==> src/rtl/key_evt_pkg.sv <==
`default_nettype none
//============================================================================
// Module      : key_evt_pkg
// Description : Shared definitions for the key event decoder: the classifier
//               state encoding and the default timing constants (cycle counts
//               at a 100 MHz clock).
// Revision    : 1.0  initial release
//============================================================================
package key_evt_pkg;

    // Classifier states, explicitly 3-bit encoded.
    typedef enum logic [2:0] {
        IDLE      = 3'd0,
        PRESS1    = 3'd1,
        WAIT2     = 3'd2,
        PRESS2    = 3'd3,
        LONG_HOLD = 3'd4
    } key_state_t;

    // Default counter width and timing (cycles at 100 MHz).
    localparam int unsigned c_cnt_width   = 27;
    localparam logic [26:0] c_long_max    = 27'd99_999_999; // 1 s hold
    localparam logic [26:0] c_dbl_win_max = 27'd24_999_999; // 250 ms gap
    localparam logic [26:0] c_rel_max     = 27'd1_999_999;  // 20 ms low
    localparam logic [26:0] c_repeat_max  = 27'd19_999_999; // 200 ms repeat

endpackage : key_evt_pkg
`default_nettype wire

==> src/rtl/key_release_filter.sv <==
`default_nettype none
//============================================================================
// Module      : key_release_filter
// Description : Detects a genuine key release. Produces a one-cycle rel_done
//               pulse in the cycle where key_in has been low for REL_MAX+1
//               consecutive cycles. The low-run counter clears whenever
//               key_in is high and stops after firing, so one release gives
//               exactly one pulse.
// Ports       : clk      in  system clock (rising edge)
//               rst_n    in  asynchronous active-low reset
//               key_in   in  raw key level, active-high
//               rel_done out one-cycle release pulse
// Parameters  : CNT_WIDTH width of the low-run counter
//               REL_MAX   low cycles (minus one) that qualify a release
// Revision    : 1.0  initial release
//============================================================================
module key_release_filter
    import key_evt_pkg::*;
#(
    parameter int unsigned          CNT_WIDTH = c_cnt_width,
    parameter logic [CNT_WIDTH-1:0] REL_MAX   = CNT_WIDTH'(c_rel_max)
) (
    input  logic clk,
    input  logic rst_n,
    input  logic key_in,
    output logic rel_done
);

    logic [CNT_WIDTH-1:0] r_low_cnt;
    logic                 r_fired;
    logic                 w_hit;

    // key_in is the same level that feeds the upstream debouncer and is
    // assumed to be already synchronous to clk. The pulse is decoded
    // combinationally so it lines up with the qualifying low cycle; the
    // consumer registers everything derived from it.
    assign w_hit    = !key_in && !r_fired && (r_low_cnt == REL_MAX);
    assign rel_done = w_hit;

    // The counter parks at REL_MAX and r_fired blocks further pulses, so the
    // count can never wrap even when REL_MAX is the largest encodable value.
    always_ff @(posedge clk or negedge rst_n) begin
        if (!rst_n) begin
            r_low_cnt <= '0;
            r_fired   <= 1'b0;
        end else if (key_in) begin
            r_low_cnt <= '0;
            r_fired   <= 1'b0;
        end else begin
            if (r_low_cnt != REL_MAX) begin
                r_low_cnt <= r_low_cnt + 1'b1;
            end
            if (w_hit) begin
                r_fired <= 1'b1;
            end
        end
    end

endmodule : key_release_filter
`default_nettype wire

==> src/rtl/key_event_decoder.sv <==
`default_nettype none
//============================================================================
// Module      : key_event_decoder
// Description : Classifies debounced key presses into single click, double
//               click and long press events, with optional auto-repeat while
//               the key stays held after a long press.
// Ports       : clk          in  system clock (rising edge)
//               rst_n        in  asynchronous active-low reset
//               key_flag     in  one-cycle press pulse from the debouncer
//               key_in       in  raw key level, active-high
//               single_click out one-cycle pulse, single click
//               double_click out one-cycle pulse, double click
//               long_press   out one-cycle pulse, hold reached LONG_MAX
//               long_repeat  out one-cycle pulse per REPEAT_MAX while held
//               busy         out high whenever the classifier is not idle
// Macro       : KEY_REPEAT_EN - when defined, LONG_HOLD emits long_repeat
//               every REPEAT_MAX cycles; otherwise long_repeat stays 0.
// Revision    : 1.0  initial release
//============================================================================
module key_event_decoder
    import key_evt_pkg::*;
#(
    parameter int unsigned          CNT_WIDTH   = c_cnt_width,
    parameter logic [CNT_WIDTH-1:0] LONG_MAX    = CNT_WIDTH'(c_long_max),
    parameter logic [CNT_WIDTH-1:0] DBL_WIN_MAX = CNT_WIDTH'(c_dbl_win_max),
    parameter logic [CNT_WIDTH-1:0] REL_MAX     = CNT_WIDTH'(c_rel_max),
    parameter logic [CNT_WIDTH-1:0] REPEAT_MAX  = CNT_WIDTH'(c_repeat_max)
) (
    input  logic clk,
    input  logic rst_n,
    input  logic key_flag,
    input  logic key_in,
    output logic single_click,
    output logic double_click,
    output logic long_press,
    output logic long_repeat,
    output logic busy
);

`ifdef KEY_REPEAT_EN
    localparam bit c_repeat_en = 1'b1;
`else
    localparam bit c_repeat_en = 1'b0;
`endif

    // Terminal counts: the transition decision is taken one cycle before the
    // registered event appears, hence the "minus one" forms.
    localparam logic [CNT_WIDTH-1:0] c_long_last   = LONG_MAX - 1'b1;
    localparam logic [CNT_WIDTH-1:0] c_repeat_last = REPEAT_MAX - 1'b1;

    key_state_t           r_state;
    key_state_t           w_state_nxt;
    logic [CNT_WIDTH-1:0] r_cnt;
    logic [CNT_WIDTH-1:0] w_cnt_nxt;
    logic [CNT_WIDTH-1:0] w_cnt_inc;
    logic                 w_rel_done;

    logic w_single;
    logic w_double;
    logic w_long;
    logic w_repeat;

    logic r_single;
    logic r_double;
    logic r_long;
    logic r_repeat;
    logic r_busy;

    //------------------------------------------------------------------------
    // Release qualification
    //------------------------------------------------------------------------
    key_release_filter #(
        .CNT_WIDTH (CNT_WIDTH),
        .REL_MAX   (REL_MAX)
    ) u_rel_filter (
        .clk      (clk),
        .rst_n    (rst_n),
        .key_in   (key_in),
        .rel_done (w_rel_done)
    );

    // Saturating increment shared by all counting states.
    assign w_cnt_inc = (r_cnt == {CNT_WIDTH{1'b1}}) ? r_cnt : r_cnt + 1'b1;

    //------------------------------------------------------------------------
    // Next state, next count and event decode
    //------------------------------------------------------------------------
    always_comb begin
        w_state_nxt = r_state;
        w_cnt_nxt   = r_cnt;
        w_single    = 1'b0;
        w_double    = 1'b0;
        w_long      = 1'b0;
        w_repeat    = 1'b0;

        case (r_state)
            IDLE: begin
                if (key_flag) begin
                    w_state_nxt = PRESS1;
                end
            end

            // Release takes priority over the long-press threshold.
            PRESS1: begin
                w_cnt_nxt = w_cnt_inc;
                if (w_rel_done) begin
                    w_state_nxt = WAIT2;
                end else if (r_cnt == c_long_last) begin
                    w_state_nxt = LONG_HOLD;
                    w_long      = 1'b1;
                end
            end

            // A second press in the last window cycle still counts as double.
            WAIT2: begin
                w_cnt_nxt = w_cnt_inc;
                if (key_flag) begin
                    w_state_nxt = PRESS2;
                    w_double    = 1'b1;
                end else if (r_cnt == DBL_WIN_MAX) begin
                    w_state_nxt = IDLE;
                    w_single    = 1'b1;
                end
            end

            // Second press of a double click: no long detection here.
            PRESS2: begin
                w_cnt_nxt = '0;
                if (w_rel_done) begin
                    w_state_nxt = IDLE;
                end
            end

            LONG_HOLD: begin
                if (w_rel_done) begin
                    w_state_nxt = IDLE;
                end else if (c_repeat_en) begin
                    if (r_cnt == c_repeat_last) begin
                        w_cnt_nxt = '0;
                        w_repeat  = 1'b1;
                    end else begin
                        w_cnt_nxt = w_cnt_inc;
                    end
                end else begin
                    w_cnt_nxt = '0;
                end
            end

            default: begin
                w_state_nxt = IDLE;
            end
        endcase

        // Every state change starts the next phase from a zero count.
        if (w_state_nxt != r_state) begin
            w_cnt_nxt = '0;
        end
    end

    //------------------------------------------------------------------------
    // State, counter and registered outputs
    //------------------------------------------------------------------------
    always_ff @(posedge clk or negedge rst_n) begin
        if (!rst_n) begin
            r_state  <= IDLE;
            r_cnt    <= '0;
            r_single <= 1'b0;
            r_double <= 1'b0;
            r_long   <= 1'b0;
            r_repeat <= 1'b0;
            r_busy   <= 1'b0;
        end else begin
            r_state  <= w_state_nxt;
            r_cnt    <= w_cnt_nxt;
            r_single <= w_single;
            r_double <= w_double;
            r_long   <= w_long;
            r_repeat <= w_repeat;
            // Registered from the next state so busy tracks r_state exactly.
            r_busy   <= (w_state_nxt != IDLE);
        end
    end

    assign single_click = r_single;
    assign double_click = r_double;
    assign long_press   = r_long;
    assign long_repeat  = r_repeat;
    assign busy         = r_busy;

endmodule : key_event_decoder
`default_nettype wire

==> config.mk <==
export PLATFORM = ihp-sg13g2
export DESIGN_NAME = key_event_decoder
export DESIGN_NICKNAME = d
export VERILOG_FILES = /design/src/rtl/key_evt_pkg.sv /design/src/rtl/key_release_filter.sv /design/src/rtl/key_event_decoder.sv
export SDC_FILE = /design/constraint.sdc
export NUM_CORES = 1
export LEC_CHECK = 0
export ABC_AREA = 1
export BUFFER_PORTS_ARGS = -buffer_cell sg13g2_buf_4
export CAP_MARGIN = 20
export CORE_AREA = 20 20 120 133
export DETAILED_ROUTE_END_ITERATION = 8
export DIE_AREA = 0 0 140 153
export HOLD_SLACK_MARGIN = 0.06
export MAX_ROUTING_LAYER = Metal4
export PLACE_DENSITY_LB_ADDON = 0.15
export SLEW_MARGIN = 0
export SYNTH_ARGS = -nofsm -noshare
export SYNTH_HDL_FRONTEND = slang
export SYNTH_SLANG_ARGS = --single-unit
export TNS_END_PERCENT = 5
==> constraint.sdc <==
create_clock -name clk -period 1.7 [get_ports clk]
set_input_delay 0.51 -clock clk [delete_from_list [all_inputs] [get_ports clk]]
set_output_delay 0.51 -clock clk [all_outputs]
set_load 0.05 [all_outputs]
==> flow_summary.ini, run 1 <==
[run_status]
status = finished with violations
violations = fanout limit, setup timing

[timing]
hold_viol = 0
clock.fmax_mhz = 536
slew_violations = 0
fin_crit_sh_pct = 110
holdWs_ns = 0.285
drv_fanout = 1
rsz0062_at_grt = yes
skew_ns = 0.00834
min_period_ns = 1.87
relSlewSlack_pct = 89.0
setup_viol = 28
worst_slew_pin_slew_ns = 0.275
fin_ws_ns = -0.165

[place]
place_area_sq_um = 6560
gp_congestion = 0.578
hpwl_microns = 7520
io_buffers = 7

[critical_path]
r2r_cells = 21
worst_setup_path_end_kind = flop
startpoint_type = flop
crit_arrival_ns = 2.08
path_max_fanout = 2
path_class = reg -> reg
required_ns = 1.92

[clock_network]
cts_tree = built
clockRootBuffer = buf_4
cts_max_level = 4
clk_latency_ns = 0.33
cts_buffers = 17
cts_sinks = 62
path_clk_slew_ns = 0.03
clk_path_buf_depth = 2

[floorplan]
rows = 29
fp.dieH_microns = 153
ios = 9
taps = 0
initial_core_util_pct = 54.0
die_w_microns = 140
dieArea_sq_um = 21400
coreArea_sq_um = 10900

[cells_and_area]
layout_commonest_cell = buf_1
syn_to_final_growth_pct = 24.2
fin_util_pct = 67.1
final_cell_mix = 92 x buf_1, 70 x nand2_1, 56 x inv_1, 56 x dfrbpq_1, 54 x nand3_1
drive_above_1_share_pct = 17.5
num_antenna_cells = 0
nNetsFinal = 541
multiInputGateArea_sq_um = 2570
regArea_sq_um = 3050
fillCellCount = 543
final_area_sq_um = 7340

[yosys]
yosys.area.top_type = dfrbpq_1
synth_area_sq_um = 5910
syn-num-nets = 411
synth_top_cell_area_share_pct = 51.4
syn_avg_cell_area_sq_um = 14.5
yosysWarnings = 1
synth_top_cells_by_area = dfrbpq_1 51%, nand2_1 9.8%, nand3_1 8.3%
yosysSeqAreaShare_pct = 51.4
synth_flop_cell = dfrbpq_1
synth_seq_cells = 62
synthCells = 407
synth_cell_types = 28

[route]
drc = 0
first_iter_violations = 187
firstDrtPassIters = 4
routedWlPerCell_microns = 20.1
drt-total-wl_microns = 10800
drtAntennaViolNets = 0
vias = 3149
viasPerCell = 5.86

[pwr]
p_total_uw = 3460
p_per_area_nw_per_um2 = 472
power.static_leakage_uw = 0.267
irDropWorstVdd_v = 0.00601

[min_path]
hold_class = reg -> reg
min_path_cells = 2

[flow_run]
maxCapViolations = 0

[global_routing]
grt_pass1_vias = 3071
grt_max_degree = 17
grt.total_usage_pct = 9.85
grt_pass1_wl_microns = 17400
antenna_found_initial = 0
overflow = 0
kinds of logic (layout without fill, tap and decap cells):
| family | Yosys count | count (layout) | share of synthesized area, % |
|---|---|---|---|
| xor+xnor | 3 | 3 | 0.737 |
| buf+inv | 66 | 196 | 7.37 |
| other cells | 1 | 1 | 0.123 |
| simple gates | 247 | 247 | 35.9 |
| flops | 62 | 62 | 51.4 |
| compound gates | 28 | 28 | 4.51 |
per-layer routing:
layer | vias to the layer above | routed length, microns | track usage [%]
Metal4 | 0 | 709 | 0.0865
Metal3 | 120 | 3980 | 9.86
Metal2 | 1383 | 6090 | 19.6
Metal5 | - | 0 | -
Metal1 | 1646 | - | -
final timing paths:
path | startpoint | end | slack [ns]
max in group asynchronous | rst_n | r_state[0] | 0.73
min reg2reg | u_rel_filter.r_low_cnt[18] | u_rel_filter.r_low_cnt[18] | 0.28
max reg2reg | u_rel_filter.r_low_cnt[0] | u_rel_filter.r_low_cnt[20] | -0.17
min | u_rel_filter.r_low_cnt[18] | u_rel_filter.r_low_cnt[18] | 0.28
min in group asynchronous | rst_n | u_rel_filter.r_low_cnt[5] | 0.41
max | u_rel_filter.r_low_cnt[0] | u_rel_filter.r_low_cnt[20] | -0.17
through the flow:
step / instances / setup TNS (ns) / setup WS (ns)
6_report: 537 / -0.863 / -0.165
4_1_cts: 537 / -0.860 / -0.0545
3_5_place_dp: 489 / -3.65 / -0.154
2_1_floorplan: 407 / -5.03 / -0.198
5_1_grt: 537 / -6.60 / -0.282
3_3_place_gp: 488 / -2.97 / -0.128
registers in the layout (all words and copies together), names as in the netlist:
name                    count
u_rel_filter.r_fired        1
long_press                  1
r_state                     3
r_cnt                      27
single_click                1
u_rel_filter.r_low_cnt     27
busy                        1
double_click                1
layout make-up:
cell class | count | share of cell area [%]
flip-flops and latches | 62 | 41.5
repair buffers | 121 | 13.6
inverters | 56 | 4.20
clock inverters | 2 | 0.148
multi-input cells | 278 | 35.0
clock buffers | 17 | 5.34
tie cells | 1 | 0.0989
where the power goes:
group | switching, uW | internal, uW | total, uW
combinational | 161 | 115 | 276
clock | 397 | 711 | 1110
sequential | 22.3 | 2060 | 2080
worst max-delay path, stage by stage, from the launching register on:
cell and delay, ns:
dfrbpq_2 0.19, nand2_2 0.06, nor2b_2 0.08, nand2_2 0.06, buf_2 0.08, nor2_2 0.07
nand2_2 0.07, nor2_2 0.08, nand2_2 0.07, nor2b_2 0.07, nand4_1 0.14, nor3_2 0.13
nand2_2 0.08, buf_1 0.08, buf_1 0.07, buf_1 0.07, buf_1 0.06, buf_1 0.06
buf_1 0.06, buf_1 0.06, buf_1 0.06, and3_1 0.07
synth_stat cells, drive strengths merged, types with 2 or more instances:
cell type,number
a21o,3
a21oi,8
and2,2
buf,10
dfrbpq,62
inv,56
nand2,82
nand2b,10
nand3,54
nand4,8
nor2,39
nor2b,9
nor3,29
nor4,11
o21ai,16
xor2,2
timing repair:
item / in CTS / in global routing
resized for setup: 13 / 32
setup buffers: 29 / 6
pin swaps: 12 / 13
hold buffers: 0 / 0
endpoints found under the setup margin: 31 / 44
(Power assumes the default switching activity.)
==> run 2, diff against run 1 <==
CORE_AREA = 20 20 126 140   (was 20 20 120 133)
DIE_AREA = 0 0 146 160   (was 0 0 140 153)
==> run 2 against run 1 <==
Compared with the run above:
- critical path depth fell by 8
- critical endpoint is now r_cnt[10]
- sequential share of layout area rose by 1.4 points
- global-route usage fell by 1.4 points
- the run still ends with fanout limit, setup timing unresolved
- flip-flop and latch count did not move
- highest routed layer unchanged
==> flow_summary.ini, run 2 (same netlist as run 1, synthesis figures left out) <==
[run_status]
status = finished with violations
violations = fanout limit, setup timing

[floorplan]
fp.dieH_microns = 160
dieArea_sq_um = 23400
initial_core_util_pct = 47.8
ios = 9
rows = 31
die_w_microns = 146
taps = 0
coreArea_sq_um = 12400

[cells_and_area]
syn_to_final_growth_pct = 19.9
drive_above_1_share_pct = 13.6
fillCellCount = 680
final_area_sq_um = 7090
nNetsFinal = 511
num_antenna_cells = 0
largestRegisters = r_cnt x27, u_rel_filter.r_low_cnt x27, r_state x3
layout_commonest_cell = nand2_1
final_cell_mix = 73 x nand2_1, 69 x buf_1, 59 x dfrbpq_1, 57 x inv_1, 54 x nand3_1
fin_util_pct = 57.3

[place]
place_area_sq_um = 6540
hpwl_microns = 7710
gp_congestion = 0.576
io_buffers = 7
dp_slack_ns = -0.119

[critical_path]
crit_chain = nand2_1 > nor2_2 > nand3_1 > nor3_2 > nand4_1 > nor3_2 > nand4_1 > nor3_2 > nand4_1 > nand2_2 > buf_8 > nand3_1 > nand2_1
path_max_fanout = 6
path_class = reg -> reg
startpoint_type = flop
rrSetupSlack_ns = -0.1
slowest_stage = dfrbpq_1
r2r_cells = 13
r2r-start = r_cnt[7]
required_ns = 1.91
crit_arrival_ns = 2.01
timing.rr.end = r_cnt[10]
cpPeakStageDelay_ns = 0.19
worst_setup_path_end_kind = flop

[global_routing]
grt.total_usage_pct = 8.47
use_metal3_pct = 8.63
grt_use_metal4_pct = 0.0394
grt_pass1_vias = 2880
grt_max_degree = 17
busiest_layer = Metal2
grt.metal2_usage_pct = 16.7
overflow = 0
antenna_found_initial = 0
grt_pass1_wl_microns = 16400

[clock_network]
clk_path_buf_depth = 2
clockRootBuffer = buf_4
cts_tree = built
cts_max_level = 4
cts_buffers = 17
holdBufCountCts = 0
cts_sinks = 62
path_clk_slew_ns = 0.03
clk_latency_ns = 0.34

[timing]
fin_crit_sh_pct = 106
worst_slew_pin_slew_ns = 0.234
slew_violations = 0
setup_viol = 26
drv_fanout = 1
min_period_ns = 1.80
relSlewSlack_pct = 90.7
rsz0062_at_grt = yes
skew_ns = 0.00909
clock.fmax_mhz = 556
hold_viol = 0
fin_ws_ns = -0.0998

[route]
drtAntennaViolNets = 0
firstDrtPassIters = 4
drc = 0
vias = 2931
first_iter_violations = 116
viasPerCell = 5.78
drt-total-wl_microns = 10100
routedWlPerCell_microns = 19.9

[flow_run]
maxCapViolations = 0

[min_path]
hp-start = u_rel_filter.r_low_cnt[18]
hold_end = u_rel_filter.r_low_cnt[18]
min_path_cells = 2
hold_class = reg -> reg

[pwr]
power.static_leakage_uw = 0.367
irDropWorstVdd_v = 0.00626
p_seq_share_pct = 60.0
p_int_uw = 2880
pwr-share-comb_pct = 7.9
switching_share_pct = 16.8
pwr-share-clk_pct = 32.1
p_per_area_nw_per_um2 = 489
power.switching_uw = 583
-- run 2: cell types whose count changed in the layout (fill, tap and decap cells not counted), sizes merged --
cell / delta
buf: -30
-- run 2: cell type report --
class | count | area, sq um | share of cell area [%]
Timing Repair Buffer | 91 | 824 | 11.6
Clock buffer | 17 | 392 | 5.53
Multi-Input combinational cell | 278 | 2500 | 35.3
Inverter | 56 | 307 | 4.33
Clock inverter | 2 | 10.9 | 0.154
Tie cell | 1 | 7.26 | 0.102
Sequential cell | 62 | 3040 | 42.9
-- run 2: how the worst max path moves through the flow --
stage	slack [ns]	to	start
after CTS	-0.09	r_cnt[25]	r_cnt[1]
after global placement	-0.1	r_cnt[12]	r_cnt[2]
after detailed placement	-0.12	r_cnt[26]	key_in
after global routing	-0.26	r_cnt[19]	r_cnt[1]
after floorplan	-0.20	r_cnt[6]	r_cnt[1]
final	-0.1	r_cnt[10]	r_cnt[7]
-- run 2: per-stage QoR --
step           hold WS, ns  TNS, ns  total power [uW]  instances
6_report             0.286    -2.20              3470        507
2_1_floorplan        0.264    -5.03              2240        407
4_1_cts              0.289    -2.28              3480        504
3_5_place_dp         0.280    -2.68              2350        484
3_3_place_gp         0.273    -1.81              2350        484
5_1_grt              0.301    -6.30              3580        507
-- run 2: what timing repair did --
item / in CTS / in global routing
resized for setup: 5 / 21
pin swaps: 1 / 2
cloned: 0 / 0
setup buffers: 1 / 3
hold endpoints to repair: 0 / 0
setup endpoints to repair: 33 / 40
-- run 2: power groups by stage --
stage          Combinational [uW]  Clock (uW)  Sequential, uW
5_1_grt                       306        1190            2080
6_report                      274        1110            2080
3_3_place_gp                  261           0            2090
2_1_floorplan                 146           0            2100
3_5_place_dp                  264           0            2090
4_1_cts                       271        1140            2070
-- run 2: routing by layer --
layer / share of wire (%) / wire length (microns)
Metal3: 40 / 4020
Metal5: 0 / 0
Metal4: 3.0 / 300
Metal2: 57 / 5750
-- run 2: worst max-delay path: cells and delay by family (launching register included) --
kind	cells	cell delay (ns)
AND/OR/NAND/NOR	12	1.38
buffers and inverters	1	0.11
flip-flops	1	0.19
==> run 3, diff against run 2 <==
TNS_END_PERCENT = 1   (was 5)
==> run 3 against run 2 <==
Compared with the run above:
- the run still ends with fanout limit, setup timing unresolved
- flip-flop and latch count did not move
- final cell count fell by 0.59%
- maximum frequency rose by 1.2%
- sequential power barely moved
- design area fell by 0.61%
- critical endpoint is now r_cnt[24]
==> flow_summary.ini, run 3 (same netlist as run 1, synthesis figures left out) <==
[place]
dp_slack_ns = -0.119
gp_congestion = 0.576
hpwl_microns = 7710
io_buffers = 7
dp_cells = 484

[timing]
skew_ns = 0.00890
relSlewSlack_pct = 90.6
holdWs_ns = 0.286
drv_fanout = 1
rsz0062_at_grt = yes
hold_viol = 0
slew_violations = 0
min_period_ns = 1.78
worst_slew_pin_slew_ns = 0.237
setup_viol = 26
fin_crit_sh_pct = 105
fin_ws_ns = -0.0776
clock.fmax_mhz = 563

[cells_and_area]
fin_util_pct = 56.9
nNetsFinal = 508
largestRegisters = r_cnt x27, u_rel_filter.r_low_cnt x27, r_state x3
final_cell_mix = 73 x nand2_1, 66 x buf_1, 60 x dfrbpq_1, 58 x inv_1, 54 x nand3_1
fin_cells = 504
syn_to_final_growth_pct = 19.2
fillCellCount = 683
drive_above_1_share_pct = 13.1
num_antenna_cells = 0
layout_commonest_cell = nand2_1

[floorplan]
rows = 31
fp.dieH_microns = 160
dieArea_sq_um = 23400
initial_core_util_pct = 47.8
ios = 9
die_w_microns = 146
taps = 0
coreArea_sq_um = 12400

[flow_run]
maxCapViolations = 0

[route]
drtAntennaViolNets = 0
dr_wl_metal4_microns = 241
drc = 0
firstDrtPassIters = 4
viasPerCell = 5.80
drt-total-wl_microns = 10000
routed-wl-metal3_microns = 4020
vias = 2925
routedWlPerCell_microns = 19.9
first_iter_violations = 107
drt-metal2-wl_microns = 5780

[critical_path]
path_max_fanout = 6
worst_setup_path_end_kind = flop
r2r-start = r_cnt[4]
crit_arrival_ns = 1.99
path_class = reg -> reg
cpPeakStageDelay_ns = 0.19
required_ns = 1.91
slowest_stage = dfrbpq_1
timing.rr.end = r_cnt[24]
rrSetupSlack_ns = -0.08
crit_chain = nand2_2 > nor2_2 > nand3_1 > nor3_2 > nand4_1 > nor3_2 > nand4_1 > nor3_2 > nand4_1 > nand2_2 > buf_2 > nand3_1 > nand2_1
startpoint_type = flop
r2r_cells = 13

[global_routing]
grt_max_degree = 17
grt_pass1_vias = 2880
grt.total_usage_pct = 8.47
overflow = 0
grt_pass1_wl_microns = 16400
antenna_found_initial = 0

[run_status]
violations = fanout limit, setup timing
status = finished with violations

[clock_network]
holdBufCountCts = 0
cts_sinks = 62
cts_tree = built
clk_latency_ns = 0.34
path_clk_slew_ns = 0.03
clk_path_buf_depth = 2
clockRootBuffer = buf_4
cts_buffers = 17
cts_max_level = 4

[pwr]
p_per_area_nw_per_um2 = 491
irDropWorstVdd_v = 0.00414
power.static_leakage_uw = 0.368
p_total_uw = 3460

[min_path]
hold_end = u_rel_filter.r_low_cnt[18]
hp-start = u_rel_filter.r_low_cnt[18]
hold_class = reg -> reg
min_path_cells = 2
[run 3: worst max-delay path: cells and delay by family (launching register included)]
kind                   cells  cell delay, ns
buffers and inverters      1            0.13
DFF                        1            0.19
and+or+nand+nor           12            1.35
[run 3: how the worst max path moves through the flow]
stage                         from   endpoint  slack (ns)  depth (start not counted)
final                     r_cnt[4]  r_cnt[24]       -0.08                         13
after global routing      r_cnt[1]  r_cnt[19]       -0.27                         13
after detailed placement    key_in  r_cnt[26]       -0.12                         14
after CTS                 r_cnt[1]  r_cnt[25]       -0.09                         13
after floorplan           r_cnt[1]   r_cnt[6]       -0.20                         13
after global placement    r_cnt[2]  r_cnt[12]        -0.1                         13
[run 3: timing repair]
action	in CTS	in global routing
pin swaps	1	1
setup buffers	1	0
hold endpoints to repair	0	0
endpoints found under the setup margin	33	40
gates cloned	0	0
resized for setup	5	17
[run 3: cell type report]
type	instances	area, sq um	share of cell area, %
timing repair buffer	88	787	11.2
inverter	56	305	4.33
clock inverter	2	10.9	0.155
multi-input combinational	278	2500	35.5
clock buffer	17	392	5.56
tie	1	7.26	0.103
sequential	62	3040	43.2
[run 3: report_power, final]
part | switching (uW) | internal, uW | total (uW)
logic | 157 | 113 | 271
clock network | 401 | 711 | 1110
registers | 23.5 | 2050 | 2080
[run 3: through the flow]
stage	setup TNS [ns]	instance area, sq um
after floorplan	-5.03	5910
after detailed placement	-2.68	6540
final	-1.48	7040
after CTS	-2.28	6970
after global routing	-6.69	7040
after global placement	-1.81	6540
[run 3: routing by layer]
metal	track usage, %	vias to the layer above	part of all wire [%]
Metal5	-	-	0
Metal4	0.0394	0	2.4
Metal2	16.7	1284	58
Metal3	8.63	61	40
Metal1	-	1580	-
